==> src/rtl/bscan_pkg.sv <==
// Shared types for the input-pad boundary-scan chain.
// TAP state encoding, instruction codes and next-state function.
package bscan_pkg;

  typedef enum logic [3:0] {
    ST_TLR,
    ST_RTI,
    ST_SEL_DR,
    ST_CAP_DR,
    ST_SH_DR,
    ST_EX1_DR,
    ST_PAUSE_DR,
    ST_EX2_DR,
    ST_UPD_DR,
    ST_SEL_IR,
    ST_CAP_IR,
    ST_SH_IR,
    ST_EX1_IR,
    ST_PAUSE_IR,
    ST_EX2_IR,
    ST_UPD_IR
  } tap_state_t;

  typedef logic [1:0] ir_t;

  localparam ir_t IR_EXTEST  = 2'b00;
  localparam ir_t IR_SAMPLE  = 2'b01;
  localparam ir_t IR_INTEST  = 2'b10;
  localparam ir_t IR_BYPASS  = 2'b11;
  localparam ir_t IR_CAPTURE = 2'b01;

  function automatic tap_state_t tap_next(
    input tap_state_t s,
    input logic       tms
  );
    tap_state_t n;
    n = ST_TLR;
    unique case (s)
      ST_TLR:      n = tms ? ST_TLR      : ST_RTI;
      ST_RTI:      n = tms ? ST_SEL_DR   : ST_RTI;
      ST_SEL_DR:   n = tms ? ST_SEL_IR   : ST_CAP_DR;
      ST_CAP_DR:   n = tms ? ST_EX1_DR   : ST_SH_DR;
      ST_SH_DR:    n = tms ? ST_EX1_DR   : ST_SH_DR;
      ST_EX1_DR:   n = tms ? ST_UPD_DR   : ST_PAUSE_DR;
      ST_PAUSE_DR: n = tms ? ST_EX2_DR   : ST_PAUSE_DR;
      ST_EX2_DR:   n = tms ? ST_UPD_DR   : ST_SH_DR;
      ST_UPD_DR:   n = tms ? ST_SEL_DR   : ST_RTI;
      ST_SEL_IR:   n = tms ? ST_TLR      : ST_CAP_IR;
      ST_CAP_IR:   n = tms ? ST_EX1_IR   : ST_SH_IR;
      ST_SH_IR:    n = tms ? ST_EX1_IR   : ST_SH_IR;
      ST_EX1_IR:   n = tms ? ST_UPD_IR   : ST_PAUSE_IR;
      ST_PAUSE_IR: n = tms ? ST_EX2_IR   : ST_PAUSE_IR;
      ST_EX2_IR:   n = tms ? ST_UPD_IR   : ST_SH_IR;
      ST_UPD_IR:   n = tms ? ST_SEL_DR   : ST_RTI;
      default:     n = ST_TLR;
    endcase
    return n;
  endfunction

endpackage

==> src/rtl/bscan_input_chain_if.sv <==
// Serial test port plus pad/core buses of the input chain.
// master drives tms/tdi/pad_in, slave is the scan chain.
interface bscan_input_chain_if #(
  parameter int N_PINS = 8
);

  logic              tms;
  logic              tdi;
  logic              tdo;
  logic              tdo_en;
  logic [N_PINS-1:0] pad_in;
  logic [N_PINS-1:0] core_in;

  modport master (
    output tms,
    output tdi,
    output pad_in,
    input  tdo,
    input  tdo_en,
    input  core_in
  );

  modport slave (
    input  tms,
    input  tdi,
    input  pad_in,
    output tdo,
    output tdo_en,
    output core_in
  );

endinterface

==> src/rtl/bscan_tap_fsm.sv <==
// 16-state TAP controller with registered one-hot action strobes.
// Strobes are loaded from the next state so they align with state.
module bscan_tap_fsm
  import bscan_pkg::*;
(
  input  logic       tck,
  input  logic       trst_n,
  input  logic       tms,
  output tap_state_t state,
  output logic       cap_dr,
  output logic       sh_dr,
  output logic       upd_dr,
  output logic       cap_ir,
  output logic       sh_ir,
  output logic       upd_ir,
  output logic       tlr
);

  tap_state_t nxt;

  assign nxt = tap_next(state, tms);

  // advance the TAP and register the decoded strobes
  always_ff @(posedge tck or negedge trst_n) begin
    if (!trst_n) begin
      state  <= ST_TLR;
      cap_dr <= 1'b0;
      sh_dr  <= 1'b0;
      upd_dr <= 1'b0;
      cap_ir <= 1'b0;
      sh_ir  <= 1'b0;
      upd_ir <= 1'b0;
      tlr    <= 1'b1;
    end else begin
      state  <= nxt;
      cap_dr <= (nxt == ST_CAP_DR);
      sh_dr  <= (nxt == ST_SH_DR);
      upd_dr <= (nxt == ST_UPD_DR);
      cap_ir <= (nxt == ST_CAP_IR);
      sh_ir  <= (nxt == ST_SH_IR);
      upd_ir <= (nxt == ST_UPD_IR);
      tlr    <= (nxt == ST_TLR);
    end
  end

endmodule

==> src/rtl/bscan_input_chain.sv <==
// Receive-side boundary-scan chain on the pad_in -> core_in path.
// Holds IR, bypass bit, BSR shift/update stages and output muxes.
module bscan_input_chain
  import bscan_pkg::*;
#(
  parameter int N_PINS = 8
) (
  input  logic                tck,
  input  logic                trst_n,
  bscan_input_chain_if.slave  jtag
);

  tap_state_t        state;
  logic              cap_dr;
  logic              sh_dr;
  logic              upd_dr;
  logic              cap_ir;
  logic              sh_ir;
  logic              upd_ir;
  logic              tlr;

  ir_t               ir;
  ir_t               ir_shift;
  logic              bypass;
  logic              sel_byp;
  logic [N_PINS-1:0] bsr_shift;
  logic [N_PINS-1:0] bsr_upd;
  logic [N_PINS-1:0] bsr_next;
  logic              tdo_c;

  bscan_tap_fsm u_fsm (
    .tck    (tck),
    .trst_n (trst_n),
    .tms    (jtag.tms),
    .state  (state),
    .cap_dr (cap_dr),
    .sh_dr  (sh_dr),
    .upd_dr (upd_dr),
    .cap_ir (cap_ir),
    .sh_ir  (sh_ir),
    .upd_ir (upd_ir),
    .tlr    (tlr)
  );

  assign sel_byp = (ir == IR_BYPASS);

  // a single cell has no upper bits to move down
  generate
    if (N_PINS == 1) begin : g_one
      assign bsr_next = jtag.tdi;
    end else begin : g_many
      assign bsr_next = {jtag.tdi, bsr_shift[N_PINS-1:1]};
    end
  endgenerate

  // instruction register: capture, shift, update, TLR default
  always_ff @(posedge tck or negedge trst_n) begin
    if (!trst_n) begin
      ir       <= IR_BYPASS;
      ir_shift <= '0;
    end else begin
      unique case (1'b1)
        tlr:     ir       <= IR_BYPASS;
        cap_ir:  ir_shift <= IR_CAPTURE;
        sh_ir:   ir_shift <= {jtag.tdi, ir_shift[1]};
        upd_ir:  ir       <= ir_shift;
        default: ;
      endcase
    end
  end

  // data registers: bypass bit or boundary cells by instruction
  always_ff @(posedge tck or negedge trst_n) begin
    if (!trst_n) begin
      bypass    <= 1'b0;
      bsr_shift <= '0;
      bsr_upd   <= '0;
    end else begin
      unique case (1'b1)
        cap_dr: begin
          if (sel_byp) bypass    <= 1'b0;
          else         bsr_shift <= jtag.pad_in;
        end
        sh_dr: begin
          if (sel_byp) bypass    <= jtag.tdi;
          else         bsr_shift <= bsr_next;
        end
        upd_dr: begin
          if (!sel_byp) bsr_upd <= bsr_shift;
        end
        default: ;
      endcase
    end
  end

  // tdo comes from the LSB of whichever register is shifting
  always_comb begin
    tdo_c = 1'b0;
    unique case (1'b1)
      sh_ir:              tdo_c = ir_shift[0];
      sh_dr && sel_byp:   tdo_c = bypass;
      sh_dr && !sel_byp:  tdo_c = bsr_shift[0];
      default:            tdo_c = 1'b0;
    endcase
  end

  assign jtag.tdo     = tdo_c;
  assign jtag.tdo_en  = (state == ST_SH_DR) ||
                        (state == ST_SH_IR);
  assign jtag.core_in = (ir == IR_INTEST) ? bsr_upd
                                          : jtag.pad_in;

endmodule
==> src/flat_wrapper.sv <==
// flat-port wrapper written by rule: the top's interface ports become plain ports
module bscan_input_chain_flat import bscan_pkg::*;
#(
  parameter int N_PINS = 8
)
  (tck, trst_n, jtag_tms, jtag_tdi, jtag_pad_in, jtag_tdo, jtag_tdo_en, jtag_core_in);
  bscan_input_chain_if #(.N_PINS(N_PINS)) jtag_i ();
  input  logic tck;
  input  logic trst_n;
  input wire logic [$bits(jtag_i.tms)-1:0] jtag_tms;
  input wire logic [$bits(jtag_i.tdi)-1:0] jtag_tdi;
  input wire logic [$bits(jtag_i.pad_in)-1:0] jtag_pad_in;
  output wire logic [$bits(jtag_i.tdo)-1:0] jtag_tdo;
  output wire logic [$bits(jtag_i.tdo_en)-1:0] jtag_tdo_en;
  output wire logic [$bits(jtag_i.core_in)-1:0] jtag_core_in;
  assign jtag_i.tms = jtag_tms;
  assign jtag_i.tdi = jtag_tdi;
  assign jtag_i.pad_in = jtag_pad_in;
  assign jtag_tdo = jtag_i.tdo;
  assign jtag_tdo_en = jtag_i.tdo_en;
  assign jtag_core_in = jtag_i.core_in;
  bscan_input_chain #(.N_PINS(N_PINS)) u_core (.tck(tck), .trst_n(trst_n), .jtag(jtag_i));
endmodule
==> config.mk <==
export PLATFORM = asap7
export DESIGN_NAME = bscan_input_chain_flat
export DESIGN_NICKNAME = d
export VERILOG_FILES = /design/src/rtl/bscan_pkg.sv /design/src/rtl/bscan_input_chain_if.sv /design/src/rtl/bscan_tap_fsm.sv /design/src/rtl/bscan_input_chain.sv /design/src/flat_wrapper.sv
export SDC_FILE = /design/constraint.sdc
export NUM_CORES = 1
export LEC_CHECK = 0
export ABC_AREA = 1
export BUFFER_PORTS_ARGS = -buffer_cell BUFx4_ASAP7_75t_R
export CORE_MARGIN = 1
export CORE_UTILIZATION = 65
export CORNER = BC
export DETAILED_ROUTE_END_ITERATION = 16
export PLACE_DENSITY = 0.91
export SETUP_SLACK_MARGIN = 2.0
export SYNTH_ARGS = -nofsm -noshare
export SYNTH_HDL_FRONTEND = slang
export SYNTH_HIERARCHICAL = 1
export SYNTH_MINIMUM_KEEP_SIZE = 0
export SYNTH_SLANG_ARGS = --single-unit
==> constraint.sdc <==
# times in ps, capacitances in fF
create_clock -name tck -period 395 [get_ports tck]
set_input_delay 79 -clock tck [delete_from_list [all_inputs] [get_ports tck]]
set_output_delay 79 -clock tck [all_outputs]
set_load 1 [all_outputs]
==> asap7_excerpts/config.mk <==
# Excerpt of asap7/config.mk
# The design's config.mk overrides what is set with ?=.
export DONT_USE_CELLS          = *x1p*_ASAP7* *xp*_ASAP7*
export DONT_USE_CELLS          += SDF* ICG*
export PLACE_DENSITY ?= 0.60
export MIN_ROUTING_LAYER       ?= M2
export MIN_CLK_ROUTING_LAYER   ?= M4
export MAX_ROUTING_LAYER       ?= M7
==> asap7_excerpts/tech.lef <==
# Excerpt of asap7/lef/asap7_tech_1x_201209.lef
LAYER M1
  TYPE ROUTING ;
  DIRECTION VERTICAL ;
  PITCH 0.036 ;
  WIDTH 0.018 ;
END M1
LAYER M2
  TYPE ROUTING ;
  DIRECTION HORIZONTAL ;
  WIDTH 0.018 ;
  PITCH 0.045 0.036 ;
END M2
LAYER M3
  TYPE ROUTING ;
  DIRECTION VERTICAL ;
  PITCH 0.036 ;
  WIDTH 0.018 ;
END M3
LAYER M4
  TYPE ROUTING ;
  DIRECTION HORIZONTAL ;
  PITCH 0.048 ;
  WIDTH 0.024 ;
END M4
LAYER M5
  TYPE ROUTING ;
  DIRECTION VERTICAL ;
  PITCH 0.048 ;
  WIDTH 0.024 ;
END M5
LAYER M6
  TYPE ROUTING ;
  DIRECTION HORIZONTAL ;
  PITCH 0.064 ;
  WIDTH 0.032 ;
END M6
LAYER M7
  TYPE ROUTING ;
  DIRECTION VERTICAL ;
  PITCH 0.064 ;
  WIDTH 0.032 ;
  TYPE ROUTING ;
  DIRECTION VERTICAL ;
END M7
# Excerpt of asap7/lef/asap7sc7p5t_28_R_1x_220121a.lef
SITE asap7sc7p5t
  CLASS CORE ;
  SIZE 0.054 BY 0.270 ;
END asap7sc7p5t
==> asap7_excerpts/setRC.tcl <==
# Excerpt of asap7/setRC.tcl
# kohm/um and fF/um, for estimates until the routed wires are extracted.
set_layer_rc -layer M2 -resistance 4.62311E-02 -capacitance 1.84542E-01
set_layer_rc -layer M3 -resistance 3.63251E-02 -capacitance 1.53955E-01
set_layer_rc -layer M4 -resistance 2.03083E-02 -capacitance 1.89434E-01
set_layer_rc -layer M5 -resistance 1.93005E-02 -capacitance 1.71593E-01
set_layer_rc -layer M6 -resistance 1.18619E-02 -capacitance 1.76146E-01
set_layer_rc -layer M7 -resistance 1.25311E-02 -capacitance 1.47030E-01
set_wire_rc -signal -resistance 3.23151E-02 -capacitance 1.73323E-01
set_wire_rc -clock -resistance 5.13971E-02 -capacitance 1.44549E-01
==> asap7_excerpts/cells.lib <==
/* An excerpt, not the whole library; the values are those that the flow read. Cells: for some kinds
   of gate, the type with the most total area after synthesis (run 1). Some cells of the worst setup
   path after layout (run 1) are included. Some of that path's arcs have their delay table, with
   only the index points near the path's slews and loads. Where several tables fit an arc's edges,
   the slowest sets its delay; tables that set no delay on this path are left out. Units and nominal
   conditions, the same in each file, are given once. Everything else is left out. */
/* asap7/lib/NLDM/asap7sc7p5t_INVBUF_RVT_FF_nldm_220122.lib.gz */
library (asap7sc7p5t_INVBUF_RVT_FF_nldm_211120) {
  delay_model : table_lookup;
  capacitive_load_unit (1,ff);
  leakage_power_unit : "1pW";
  time_unit : "1ps";
  voltage_unit : "1V";
  input_threshold_pct_fall : 50;
  input_threshold_pct_rise : 50;
  nom_temperature : 0;
  nom_voltage : 0.77;
  output_threshold_pct_fall : 50;
  output_threshold_pct_rise : 50;
  slew_lower_threshold_pct_fall : 10;
  slew_lower_threshold_pct_rise : 10;
  slew_upper_threshold_pct_fall : 90;
  slew_upper_threshold_pct_rise : 90;
  operating_conditions (PVT_0P77V_0C) {
    process : 1;
    temperature : 0;
    voltage : 0.77;
  }
  lu_table_template (delay_template_7x7_x1) {
    variable_1 : input_net_transition;
    variable_2 : total_output_net_capacitance;
  }
  cell (BUFx4_ASAP7_75t_R) {
    area : 0.10206;
    pin (Y) {
      direction : output;
      function : "A";
      timing () {
        related_pin : "A";
        timing_sense : positive_unate;
        timing_type : combinational;
        cell_rise (delay_template_7x7_x1) {
          index_1 ("5, 10, 20");
          index_2 ("2.88, 5.76");
          values ( \
            "17.9418, 20.6091", \
            "19.4929, 22.2241", \
            "22.6094, 25.2545" \
          );
        }
      }
    }
    pin (A) {
      direction : input;
      capacitance : 0.581966;
      rise_capacitance : 0.581966;
      fall_capacitance : 0.581489;
    }
  }
  cell (INVx1_ASAP7_75t_R) {
    area : 0.04374;
    leakage_power () {
      value : 32.6162;
    }
    pin (Y) {
      direction : output;
      function : "!A";
    }
    pin (A) {
      direction : input;
      capacitance : 0.683716;
      rise_capacitance : 0.683678;
      fall_capacitance : 0.683716;
    }
  }
}
/* asap7/lib/NLDM/asap7sc7p5t_OA_RVT_FF_nldm_211120.lib.gz */
library (asap7sc7p5t_OA_RVT_FF_nldm_211120) {
  lu_table_template (delay_template_7x7_x1) {
    variable_1 : input_net_transition;
    variable_2 : total_output_net_capacitance;
  }
  cell (OAI21x1_ASAP7_75t_R) {
    area : 0.11664;
    leakage_power () {
      value : 91.5746;
    }
    pin (Y) {
      direction : output;
      function : "(!A1 * !A2) + (!B)";
      timing () {
        related_pin : "B";
        timing_sense : negative_unate;
        timing_type : combinational;
        when : "(!A1 * A2)";
        cell_rise (delay_template_7x7_x1) {
          index_1 ("20, 40");
          index_2 ("0.72, 1.44, 2.88");
          values ( \
            "7.50921, 9.28714, 12.1151", \
            "9.86958, 12.2873, 16.1448" \
          );
        }
      }
    }
    pin (A1) {
      direction : input;
      capacitance : 1.23921;
      rise_capacitance : 1.23921;
      fall_capacitance : 1.22492;
    }
    pin (A2) {
      direction : input;
      capacitance : 1.07892;
      rise_capacitance : 1.07761;
      fall_capacitance : 1.07892;
    }
    pin (B) {
      direction : input;
      capacitance : 1.37889;
      rise_capacitance : 1.37827;
      fall_capacitance : 1.37889;
    }
  }
}
/* asap7/lib/NLDM/asap7sc7p5t_SIMPLE_RVT_FF_nldm_211120.lib.gz */
library (asap7sc7p5t_SIMPLE_RVT_FF_nldm_250407) {
  lu_table_template (delay_template_7x7) {
    variable_1 : input_net_transition;
    variable_2 : total_output_net_capacitance;
  }
  cell (NAND2x1_ASAP7_75t_R) {
    area : 0.08748;
    cell_leakage_power : 73.0228;
    leakage_power () {
      value : 73.0228;
    }
    pin (Y) {
      direction : output;
      function : "(!A) + (!B)";
      timing () {
        related_pin : "B";
        timing_sense : negative_unate;
        timing_type : combinational;
        cell_fall (delay_template_7x7) {
          index_1 ("40, 80, 160");
          index_2 ("0.72, 1.44, 2.88");
          values ( \
            "9.01385, 12.2779, 17.3905", \
            "10.4924, 14.7092, 21.5665", \
            "11.2839, 16.9624, 26.0131" \
          );
        }
      }
    }
    pin (A) {
      direction : input;
      capacitance : 1.07898;
      rise_capacitance : 1.07898;
      fall_capacitance : 1.04531;
    }
    pin (B) {
      direction : input;
      capacitance : 1.08055;
      rise_capacitance : 1.07894;
      fall_capacitance : 1.08055;
    }
  }
  cell (NAND2x2_ASAP7_75t_R) {
    area : 0.1458;
    pin (Y) {
      direction : output;
      function : "(!A) + (!B)";
      timing () {
        related_pin : "A";
        timing_sense : negative_unate;
        timing_type : combinational;
        cell_rise (delay_template_7x7) {
          index_1 ("40, 80");
          index_2 ("5.76, 11.52, 23.04, 46.08");
          values ( \
            "24.8643, 33.517, 48.88, 79.4439", \
            "33.5988, 44.9362, 62.9085, 93.5507" \
          );
        }
      }
    }
    pin (A) {
      direction : input;
      capacitance : 2.09909;
      rise_capacitance : 2.09909;
      fall_capacitance : 2.03619;
    }
    pin (B) {
      direction : input;
      capacitance : 2.22176;
      rise_capacitance : 2.21795;
      fall_capacitance : 2.22176;
    }
  }
  cell (NOR2x1_ASAP7_75t_R) {
    area : 0.08748;
    cell_leakage_power : 45.8729;
    leakage_power () {
      value : 45.8729;
    }
    pin (Y) {
      direction : output;
      function : "(!A * !B)";
    }
    pin (A) {
      direction : input;
      capacitance : 1.08944;
      rise_capacitance : 1.05275;
      fall_capacitance : 1.08944;
    }
    pin (B) {
      direction : input;
      capacitance : 1.10419;
      rise_capacitance : 1.10419;
      fall_capacitance : 1.10223;
    }
  }
}
/* asap7/lib/NLDM/asap7sc7p5t_SEQ_RVT_FF_nldm_220123.lib */
library (asap7sc7p5t_SEQ_RVT_FF_nldm_220123) {
  lu_table_template (delay_template_7x7) {
    variable_1 : input_net_transition;
    variable_2 : total_output_net_capacitance;
  }
  cell (DFFASRHQNx1_ASAP7_75t_R) {
    area : 0.37908;
    leakage_power () {
      value : 190.671;
    }
    pin (QN) {
      direction : output;
      function : "IQN";
      timing () {
        related_pin : "CLK";
        timing_sense : non_unate;
        timing_type : rising_edge;
        cell_fall (delay_template_7x7) {
          index_1 ("20, 40");
          index_2 ("5.76, 11.52");
          values ( \
            "60.73, 76.2625", \
            "64.8754, 80.4174" \
          );
        }
      }
    }
    pin (CLK) {
      direction : input;
      capacitance : 0.503152;
      rise_capacitance : 0.503152;
      fall_capacitance : 0.502958;
    }
    pin (D) {
      direction : input;
      capacitance : 0.623429;
      rise_capacitance : 0.623429;
      fall_capacitance : 0.620511;
    }
    pin (RESETN) {
      direction : input;
      capacitance : 0.802909;
      rise_capacitance : 0.802909;
      fall_capacitance : 0.800303;
    }
    pin (SETN) {
      direction : input;
      capacitance : 1.16446;
      rise_capacitance : 1.16211;
      fall_capacitance : 1.16446;
    }
    ff (IQN,IQNN) {
      clear : "!SETN";
      clocked_on : "CLK";
      next_state : "!D";
      preset : "!RESETN";
    }
  }
}
# After elaboration in Yosys (flattened, before gate mapping)
# Cells that the tools add are included.
# Widths: inputs -> output; s select.
# word_totals
ff_bits	32
out_inout_bits	10
input_bits	12
word_cells	79
# classes
muxes	23
n_reduce_logical	15
n_bitwise	1
n_eq_ne	27
# ops
cell	count
$eq 4x4->1 const B	12
$pmux 4 s12	1
$mux 8	3
$eq 4x3->1 const B	5
$mux 4	4
$pmux 8 s2	1
$eq 4x2->1 const B	3
$logic_not 4->1	2
$pmux 2 s2	2
$mux 2	3
$mux 3	2
$reduce_and 3->1	2
$reduce_bool 2->1	3
$mux 1	5
$eq 2x2->1 const B	2
$eq 4x1->1 const B	1
$ne 2x1->1 const B	2
$ne 2x2->1 const B	2
$reduce_or 2->1	2
$pmux 1 s3	1
$reduce_or 3->1	1
$logic_and 1x1->1	2
$pmux 1 s2	1
$reduce_and 2->1	1
3 further kinds	3

# Longest topological paths before layout
# Gate-level depths: netlist (run 1).
# logic_depth
depth_word	4
depth_mapped	10

# By module
# The synthesis (run 1) kept the hierarchy.
# by_module_without_submodules
module	area_each_um2	n_inst	cells_each	seq_area_each_um2
bscan_input_chain	19.537	1	140	7.961
bscan_tap_fsm	13.749	1	102	4.170

# Least setup slack after synthesis (run 1)
# No wires, ideal clock.
# synth_path
path_type	flip-flop to output port
from	register u_core.ir[1]
to	output port jtag_core_in[2]
slack_ps	196.8
arrival_ps	119.2
t_required_ps	316.0
path_stages_with_launch	7
path_buffers	2
cell_sequence	DFFASRHQNx1 BUFx6f INVx2 NAND2x2 BUFx6f NAND2x1 OAI21x1
# synth_via
elab_chain_cells	2
# synth_lines
element	line	source
start, declared	bscan_input_chain.sv:22	ir_t ir;
start signal, assigned	bscan_input_chain.sv:66	upd_ir: ir <= ir_shift;
$eq 2x2->1	bscan_input_chain.sv:110	assign jtag.core_in = (ir == IR_INTEST) ? bsr_upd
$mux 8	bscan_input_chain.sv:110	
end, declared	flat_wrapper.sv:15	output wire logic [$bits(jtag_i.core_in)-1:0] jtag_core_in;
# No other way between the ends.

# Worst setup path after layout (run 1)
# layout_path
from	register u_core.ir[0]
to	output port jtag_core_in[3]
# The elaborated chain is that of the path after synthesis.

# The excerpt's cells in the synthesized netlist (run 1)
# synth_cell_usage
cell_type	count	total_area_um2
DFFASRHQNx1	32	12.131
OAI21x1	48	5.599
NAND2x1	43	3.762
NOR2x1	20	1.750
INVx1	38	1.662
NAND2x2	9	1.312
other types (22)	52	7.071
total	242	33.286

# Worst setup path after layout (run 1), arc by arc
# Loads are pin plus wire capacitance. Wire resistance can move a delay away from a plain table lookup.
# layout_path_start
path_type	flip-flop to output port
launch_clk_at_ps	36.4
# layout_arcs
cell_type	pins	edge_in_out	input_wire_delay_ps	in_slew_ps	load_cap_fF	arc_delay_ps	t_out_ps
DFFASRHQNx1	CLK -> QN	rise -> fall	0.0	22.1	11.03	75.0	111.4
NAND2x2	A -> Y	fall -> rise	0.6	68.2	19.04	50.7	162.7
NAND2x1	B -> Y	rise -> fall	5.4	78.2	1.59	15.2	183.4
OAI21x1	B -> Y	fall -> rise	0.2	22.4	0.66	7.6	191.2
BUFx4	A -> Y	rise -> rise	0.1	17.7	1.15	20.3	211.5
# layout_path_end
arrival_ps	211.6
t_required_ps	316.0
slack_ps	104.4

==> results.md, run 1 <==
- Crit-path max FO: 16
- Yosys reg bits: 32
- Compound-Gate Fraction of Synth Area: between 20% and 30%
- Post-synthesis simple-gate area fraction: approximately 30%
- Commonest cells after routing, fill and taps aside: OAI21x1 (48), NAND2x1 (43), INVx1 (38)
- Die width: between 9 and 10 µm
- Post-Syn Area per Cell: between 0.1 and 0.15 µm²
- # rows: 26
- XOR/XNOR Fraction of Synth Area: 0%
- Slew margin rel.: 54.5%
- Syn Std Cell Area: around 33 µm²
- Final Hold Vio Count: 0
- Reg2reg start: u_core/u_fsm/state[1]
- Post-cts sizing count: 0
- Critical path arrival: approximately 210 ps
- Crit path time final: about 290 ps
- Largest family of logic cells by synthesized area: simple AND/OR/NAND/NOR gates
- Ant. Diodes: 0
- First-pass GRT wire length: slightly above 800 µm
- Endpoint, Worst Hold: u_core/bsr_upd[7]
- CTS Sinks: 32
- RR Endpoint: u_core/u_fsm/sh_ir
- Post-route DRC: 0
- I/O Pins: 22
- Post-route antenna net violation count: 0
- Worst r2r path cells: 9
- CP Launch Type: flop
- Final-layout fill cell count: around 240
- Buf/Inv on CP: 1
- Design Area, Final: around 37 µm²
- Total CTS buffers: 5
- Synthesis warning total: 34
- Placeable Area: roughly 50 µm²
- Fin Setup TNS: 0 ps
- Hold Path Origin: u_core/bsr_shift[7]
- CTS tree: built
- Skew-Pair Late Insertion Delay: between 30 and 40 ps
- DPL Wire Length: 365 µm
- Post-Syn Instances: 242
- Area Overhead vs Synth: 12.4%
- Hold Crit Class: flop to flop
- Count of cell types in the netlist: 28
- Total Wirelength: approximately 470 µm
- Worst-Margin Slew: 146 ps
- Cts hold-fix bufs: 0
- Slew Viols, Final: 0
- Multi-input logic area: between 15 and 20 µm²
- Period utilization: around three quarters
- WS Path Type: flop to primary output
- Die extent in y: between 9 and 10 µm
- Routed len/inst: ~1.4 µm
- Grt ovf: 0
- Data required, critical path: approximately 320 ps
- RSZ-0062 raised after global routing: no
- Leak: between 15 and 20 nW
- Max VDD drop: between 0.004 and 0.005 V
- Crit path cell chain: NAND2x2, NAND2x1, OAI21x1, BUFx4
- Area after DPL: ~37 µm²
- Area of the die: about 84 µm²
- Adder-cell share of the synthesized area: 0%
- Via density: ~5.8
- Number of port buffers: 21
- Max Freq: 3440 MHz
- Overall fraction of global-route tracks in use: between 7 and 8%
- Seq/Total Area, Yosys: approximately 36%
- Layout Cells excl Fill: ~340
- Sequential Area: roughly 12 µm²
- Worst Clk Skew: about 3.3 ps
- Bufs on Longest Clock Path: 2
- Status: finished, final reports clean
- Endpoints failing setup: 0
- H-tree depth: 2
- CP max stage cell: DFFASRHQNx1
- Initial Utilization: approximately 67%
- Worst-path clk slew: 22 ps
- Most common cell after layout, fill and taps aside: OAI21x1
- Vias: 1996
- MaxCap Viol Count: 0
- Worst hold stages: 1
- Critical Path Sink Type: primary output
- Initial DRC count: 22
- Fraction of layout cells with a size suffix above 1: between 15 and 20%
- Pre-antenna DRT Iters: 2
- Vias in the first global route: around 1.9k
- Largest net degree at the start of global routing: 33
- Routability congestion estimate: 0.509
- Root Driver: BUFx2
- Reg2Reg Setup Slack: approximately 170 ps
- Critical path's largest stage delay: ~75 ps
- Post-CTS setup buffers: 0
- P per Cell Area: 21100 nW/µm²
- Placed Instances: around 340
- Crit-path leading delay family: flip-flops
- Nets@finish: slightly above 300
-- cell families after synthesis --
| kind of cell | after synthesis |
|---|---|
| buffers and inverters | 54 |
| other | 2 |
| AOI/OAI and AO/OA | 60 |
| and+or+nand+nor | 94 |
| DFF | 32 |
-- flip-flops by register name, indices dropped and copies added, names as in the netlist, 2 cells and up --
signal and flops:
u_core/bsr_shift 8, u_core/bsr_upd 8, u_core/u_fsm/state 4, u_core/ir 2
u_core/ir_shift 2
-- worst register-to-register path, stage delays in order, from the launching register on --
cell and delay (ps):
DFFASRHQNx1 88, INVx11 22, NAND2x2 12, NOR2x2 14, NOR2x1 12, NAND2x1 10
NOR2x1 13, NAND2x2 18, NAND2x2 12, NOR2x1 8
-- metrics by stage --
stage | total power, mW | utilization (%) | setup WS [ps] | hold WS [ps]
floorplan | 0.689 | - | 197 | 40.4
detailed placement | 0.710 | 73.2 | 150 | 41.4
global placement | 0.702 | 73.2 | 151 | 41.0
finish | 0.789 | 74.8 | 104 | 40.1
CTS | 0.791 | 74.8 | 106 | 39.6
global route | 0.817 | 74.8 | 97.3 | 41.3
-- layer usage --
metal	track usage, %	up-vias	routed length [µm]
M1	-	809	-
M2	16.0	1088	176
M3	15.7	83	252
M4	1.53	16	26
M5	2.65	0	13
M6	0	0	0
M7	0	-	0
-- synthesized netlist by cell type --
master       number  area (µm²)
OAI21x1          48        5.60
NAND2x1          43        3.76
INVx1            38        1.66
DFFASRHQNx1      32        12.1
NOR2x1           20        1.75
NAND2x2           9        1.31
BUFx6f            6       0.875
NOR2x2            6       0.875
NOR3x1            6       0.962
AND2x2            5       0.437
AOI21x1           4       0.467
AOI22x1           4       0.583
NAND3x1           3       0.481
BUFx12f           2       0.525
BUFx4f            2       0.233
TIEHIx1           2      0.0875
AND3x1            1      0.0875
AO21x1            1      0.0875
AO22x1            1       0.131
BUFx3             1      0.0875
INVx11            1       0.190
INVx2             1      0.0583
INVx5             1       0.102
INVx6             1       0.117
INVx8             1       0.146
NOR3x2            1       0.292
OA21x2            1       0.102
OAI22x1           1       0.146
-- how the worst max path moves through the flow --
| stage | from | endpoint | slack, ps | cells past startpoint |
|---|---|---|---|---|
| after detailed placement | u_core/ir[0] | jtag_core_in[7] | 150 | 4 |
| after floorplan | u_core/ir[1] | jtag_core_in[2] | 197 | 6 |
| after global placement | u_core/ir[0] | jtag_core_in[3] | 151 | 4 |
| final | u_core/ir[0] | jtag_core_in[3] | 104 | 4 |
| after global routing | u_core/ir[1] | jtag_core_in[3] | 97 | 5 |
| after CTS | u_core/ir[0] | jtag_core_in[7] | 106 | 4 |
-- report_power, final --
part           switching (mW)  internal [mW]
clock                  0.0427         0.0410
sequential             0.0864          0.189
combinational           0.271          0.159
total                   0.400          0.389
-- area by class of cell --
| class | instances | share of cell area [%] |
|---|---|---|
| Multi-Input combinational cell | 154 | 45.6 |
| Sequential cell | 32 | 32.4 |
| Inverter | 43 | 6.08 |
| Timing Repair Buffer | 22 | 5.96 |
| Tap cell | 52 | 4.05 |
| Tie cell | 32 | 3.74 |
| Clock buffer | 7 | 1.91 |
| Clock inverter | 1 | 0.195 |
No activity file was read; power rests on OpenSTA's default activity.
==> inputs of run 2 (changes only) <==
Settings changed: ABC_AREA 1 to 0, CORE_UTILIZATION 65 to 53, PLACE_DENSITY 0.91 to 0.81.
Clock period 395 ps to 254 ps, I/O delays scaled along.
==> results.md, run 2 <==
- Fin Setup TNS: 0 ps
- Post-Syn Instances: around 200
- Final-layout fill cell count: roughly 280
- Final Hold Vio Count: 0
- Initial Utilization: a little over half
- Top cells by area in the synthesized netlist: DFFASRHQNx1 (45%), OA21x2 (11%), NAND2x1 (9.0%), AND3x1 (5.5%), AO21x1 (4.5%)
- CTS Sinks: 32
- Slew margin rel.: a little under 70%
- Routability congestion estimate: between 0.5 and 0.6
- Max Freq: between 4000 and 5000 MHz
- Grt ovf: 0
- Area Overhead vs Synth: 18.3%
- Slew Viols, Final: 0
- Worst-Margin Slew: approximately 100 ps
- Vias: between 1.5k and 2k
- Skew-Pair Late Insertion Delay: 37 ps
- Die width: a little over 9 µm
- Sequential Area: approximately 12 µm²
- MaxCap Viol Count: 0
- Post-route DRC: 0
- Worst Clk Skew: between 3 and 4 ps
- Area after DPL: roughly 31 µm²
- Data required, critical path: around 200 ps
- Crit path cell chain: INVx2, NAND2x1, AO21x1, BUFx4
- Critical path arrival: ~190 ps
- Total power: 1.08 mW
- Routed len/inst: 1.44 µm
- Overall fraction of global-route tracks in use: around 6.6%
- Status: finished, final reports clean
- Number of port buffers: 21
- Top cells by count, synth: DFFASRHQNx1 (32), OA21x2 (30), NAND2x1 (28)
- Count of cell types in the netlist: 29
- Buf/Inv on CP: 2
- Total Wirelength: 438 µm
- Top Registers: u_core/bsr_shift (8), u_core/bsr_upd (8), u_core/u_fsm/state (4)
- Post-route antenna net violation count: 0
- Leak: 15.7 nW
- Layout Cells excl Fill: around 300
- Vias in the first global route: ~1.7k
- Max VDD drop: 0.00595 V
- Post-synth top area share: 44.5%
- Largest net degree at the start of global routing: 33
- Async S/R FF share, synth: between 90% and 100%
- Area of the die: roughly 84 µm²
- Multi-input logic area: 11.9 µm²
- I/O Pins: 22
- Placed Instances: approximately 300
- Critical Path Sink Type: primary output
- Synthesis warning total: 34
- CP max stage cell: DFFASRHQNx1
- M2 WL: around 160 µm
- Yosys top cell by area: DFFASRHQNx1
- WS Path Type: flop to primary output
- CP Launch Type: flop
- Hold Crit Class: primary input to async pin
- DPL Wire Length: 312 µm
- Main synth FF type: DFFASRHQNx1
- RSZ-0062 raised after global routing: no
- Period utilization: a little over nine tenths
- Endpoints failing setup: 0
- Worst-path clk slew: approximately 22 ps
- # rows: 26
- Initial DRC count: 44
- Placeable Area: between 50 and 60 µm²
- Cts hold-fix bufs: 0
- Most common cell in the netlist: DFFASRHQNx1
- Ant. Diodes: 0
- Syn Std Cell Area: around 27 µm²
- First-pass GRT wire length: approximately 700 µm
- Critical path's largest stage delay: between 60 and 70 ps
- Seq/Total Area, Yosys: between 40% and 50%
- Nets@finish: roughly 260
- Die extent in y: a little over 9 µm
- P per Cell Area: between 30000 and 40000 nW/µm²
- Root Driver: BUFx2
- Via density: between 6 and 7
- Crit-path max FO: 9
- Yosys reg bits: 32
- Total CTS buffers: 5
- Total length of routed M3 wires: 224 µm
- Pre-antenna DRT Iters: 4
- Crit-path leading delay family: flip-flops
- H-tree depth: 2
- Post-Syn Area per Cell: around 0.14 µm²
- Commonest cells after routing, fill and taps aside: DFFASRHQNx1 (32), TIEHIx1 (32), OA21x2 (30)
- Fraction of layout cells with a size suffix above 1: between 30% and 40%
- CTS tree: built
- Bufs on Longest Clock Path: 2
- Wire length on M4: ~30 µm
- Crit path time final: 241 ps
- Design Area, Final: 32.2 µm²
==> run 2: cell count changes after synthesis, moves of 4 or more <==
cell / change
OAI21x1: -46
OA21x2: +29
AND3x1: +16
NAND2x1: -15
NOR2x1: -15
AO21x1: +13
INVx1: -13
NAND2x2: -9
NOR3x1: -6
NOR2x2: -5
AOI22x1: -4
OR3x1: +4
==> run 2: what timing repair did <==
| action | 4_1_cts | 5_1_grt |
|---|---|---|
| setup buffers | 0 | 3 |
| setup endpoints to repair | 0 | 5 |
| resized for setup | 0 | 0 |
| hold endpoints to repair | 0 | 0 |
==> run 2: routing by layer <==
| layer | vias to the layer above | track usage, % | part of all wire, % |
|---|---|---|---|
| M1 | 731 | - | - |
| M2 | 1014 | 14.2 | 37 |
| M3 | 92 | 13.2 | 51 |
| M4 | 20 | 1.87 | 6.8 |
| M5 | 0 | 2.85 | 4.1 |
| M6 | 0 | 0 | 0 |
| M7 | - | 0 | 0 |
==> run 2: power by group <==
group	leakage [nW]	switching (mW)	internal (mW)	total [mW]
combinational	11.1	0.267	0.276	0.543
clock	0.826	0.0640	0.0969	0.161
sequential	3.73	0.0680	0.306	0.374
total	15.7	0.399	0.679	1.08
==> run 2: logic make-up (layout without fill, tap and decap cells) <==
| logic type | after synthesis | in the layout | share of synthesized area (%) |
|---|---|---|---|
| and+or+nand+nor | 62 | 62 | 20.4 |
| DFF | 32 | 32 | 44.5 |
| AOI/OAI and AO/OA | 60 | 60 | 23.3 |
| buffers and inverters | 43 | 67 | 11.4 |
| other | 2 | 32 | 0.321 |
==> run 2: path summary, 6_finish.rpt <==
path	start	to	slack [ps]	depth (start not counted)
max	u_core/ir[1]	jtag_core_in[2]	13	4
min	trst_n	u_core/bsr_shift[4]	20	1
max reg2reg	u_core/ir[0]	u_core/bsr_shift[5]	83	4
min reg2reg	u_core/u_fsm/upd_ir	u_core/ir[1]	44	2
max in group asynchronous	trst_n	u_core/ir[1]	195	1
min in group tck	jtag_tdi	u_core/ir_shift[1]	31	2
==> run 2: final cells by class <==
type	count	share of cell area, %
clock buffer	8	3.12
inverter	30	4.35
multi-input combinational	122	37.0
sequential	32	37.7
tap	52	4.71
tie	32	4.35
timing repair buffer	29	8.83
==> run 2: stage by stage <==
step / worst slack [ps] / hold WS, ps / util (%)
finish: 13.0 / 19.8 / 64.4
global route: 8.33 / 18.3 / 64.4
CTS: 6.92 / 21.0 / 63.8
detailed placement: 49.5 / 44.5 / 61.8
global placement: 51.9 / 44.1 / 61.8
floorplan: 82.1 / 25.0 / -
==> inputs of run 3 (changes only) <==
Settings changed: CORE_UTILIZATION 53 to 52, SYNTH_HIERARCHICAL 1 to not set, SYNTH_MINIMUM_KEEP_SIZE 0 to not set.
==> results.md, run 3 <==
- Vias: approximately 1.7k
- Top Registers: u_core.bsr_shift (8), u_core.bsr_upd (8), u_core.u_fsm.state (4)
- Seq/Total Area, Yosys: 48.2%
- Yosys reg bits: 32
- Overall fraction of global-route tracks in use: approximately 6.7%
- Endpoints failing setup: 0
- Worst-Margin Slew: between 70 and 80 ps
- Total CTS buffers: 5
- Critical path's largest stage delay: slightly below 70 ps
- Number of port buffers: 21
- Top cells by count, synth: DFFASRHQNx1 (32), AOI21x1 (20), AO21x1 (15), NOR2x1 (15), AND2x2 (13)
- Max VDD drop: ~0.0057 V
- P per Cell Area: 31100 nW/µm²
- XOR/XNOR Fraction of Synth Area: 0%
- Pre-antenna DRT Iters: 2
- Period utilization: a little over nine tenths
- Post-route DRC: 0
- # rows: 25
- Main synth FF type: DFFASRHQNx1
- Post-synthesis simple-gate area fraction: 20.6%
- Leak: about 15 nW
- Most common cell in the netlist: DFFASRHQNx1
- I/O Pins: 22
- Post-Syn Instances: 171
- Util after Layout: between 60% and 70%
- Fin Setup TNS: 0 ps
- Routability congestion estimate: 0.502
- Placed Instances: between 200 and 300
- Root Driver: BUFx2
- Final Hold Vio Count: 0
- Max Freq: ~4000 MHz
- Design Area, Final: 30.3 µm²
- Hold Crit Class: primary input to async pin
- Vias in the first global route: 1478
- Slew margin rel.: roughly three quarters
- Skew-Pair Late Insertion Delay: 37 ps
- Worst Clk Skew: between 3 and 4 ps
- DPL Wire Length: between 200 and 300 µm
- Placeable Area: roughly 47 µm²
- Critical Path Sink Type: primary output
- First-pass GRT wire length: roughly 670 µm
- Initial Utilization: between 50% and 60%
- Adder-cell share of the synthesized area: 0%
- CTS tree: built
- CP Launch Type: flop
- Critical path arrival: about 190 ps
- CTS Sinks: 32
- Post-Syn Area per Cell: around 0.15 µm²
- Dpl ws: about 54 ps
- Compound-Gate Fraction of Synth Area: about 25%
- Status: finished, final reports clean
- Async S/R FF share, synth: 100%
- Post-route antenna net violation count: 0
- Worst Hold Slack: 18.8 ps
- Crit path time final: between 200 and 250 ps
- CP Depth: 4
- Data required, critical path: a little over 200 ps
- Initial DRC count: 35
- Top cells by area in the synthesized netlist: DFFASRHQNx1 (48%), AOI21x1 (9.3%), AO21x1 (5.2%), NOR2x1 (5.2%), AND2x2 (4.5%)
- Fraction of layout cells with a size suffix above 1: between 20% and 30%
- Count of cell types in the netlist: 25
- Grt ovf: 0
- Slew Viols, Final: 0
- Largest family of logic cells by synthesized area: compound AO/OA/AOI/OAI gates
- RSZ-0062 raised after global routing: no
- Post-synth top area share: a little under 50%
- Commonest cells after routing, fill and taps aside: DFFASRHQNx1 (32), TIEHIx1 (32), BUFx4 (21)
- Synthesis warning total: 1
- Nets@finish: approximately 230
- Via density: a little over 6
- Yosys top cell by area: DFFASRHQNx1
- Slack of the critical path: approximately 9.6 ps
- WS Path Type: flop to primary output
- Die extent in y: 8.96 µm
- Total Wirelength: 402 µm
- MaxCap Viol Count: 0
- Worst-path clk slew: between 20 and 25 ps
- Crit-path max FO: 11
- Worst r2r path cells: 5
- Area after DPL: around 29 µm²
- Area of the die: 80.2 µm²
- Crit path cell chain: INVx1, AND2x2, AO32x1, BUFx4
- Layout Cells excl Fill: roughly 270
- Routed len/inst: approximately 1.5 µm
- Cts hold-fix bufs: 0
- Post-CTS setup buffers: 0
- Area Overhead vs Synth: 20.5%
- Largest net degree at the start of global routing: 33
- H-tree depth: 2
- Die width: 8.96 µm
- Buf/Inv on CP: 2
- Bufs on Longest Clock Path: 2
- Syn Std Cell Area: approximately 25 µm²
- CP max stage cell: DFFASRHQNx1
- Ant. Diodes: 0
- Crit-path leading delay family: flip-flops
- Total power: 0.942 mW
- Post-cts sizing count: 0
[run 3: changes by cell type after synthesis, moves of 4 or more]
cell,delta
NAND2x1,-19
BUFx6f,-4
OA21x2,-24
AND3x1,-5
AND2x2,+11
OA211x2,+6
INVx1,-13
AOI21x1,+16
NOR2x1,+10
[run 3: metal layers]
layer	vias to the layer above	part of all wire, %	routed length [µm]	GRT usage [%]
M6	0	0	0	0
M4	20	8.5	34	2.78
M2	939	38	152	15.6
M3	88	50	203	12.5
M1	654	-	-	-
M5	0	2.7	11	2.36
M7	-	0	0	0
[run 3: report_power, final]
part,internal [mW],switching (mW)
Sequential,0.301,0.111
Clock,0.0969,0.0642
Combinational,0.195,0.174
[run 3: cells by family (layout without fill, tap and decap cells)]
logic type,after synthesis,count (layout)
AO/OA/AOI/OAI,56,56
flip-flops,32,32
other,1,32
AND/OR/NAND/NOR,58,58
buffers and inverters,24,45
[run 3: final cells by class]
class | instances | area [µm²]
tie cells | 32 | 1.40
fillers | 266 | 16.3
well taps | 50 | 1.46
flip-flops and latches | 32 | 12.1
clock buffers | 8 | 1.01
repair buffers | 23 | 2.32
multi-input cells | 114 | 11.4
inverters | 14 | 0.656
[run 3: worst paths after layout]
| path | slack, ps | from | to |
|---|---|---|---|
| worst max-delay path | 10 | u_core.u_fsm.state[0] | jtag_tdo_en |
| worst min-delay path | 19 | trst_n | u_core.bsr_upd[5] |
| worst max register to register | 50 | u_core.u_fsm.state[3] | u_core.u_fsm.tlr |
| worst min register to register | 41 | u_core.bsr_upd[4] | u_core.bsr_upd[4] |
| max in group asynchronous | 193 | trst_n | u_core.ir[1] |
| min in group tck | 31 | jtag_tdi | u_core.ir_shift[1] |
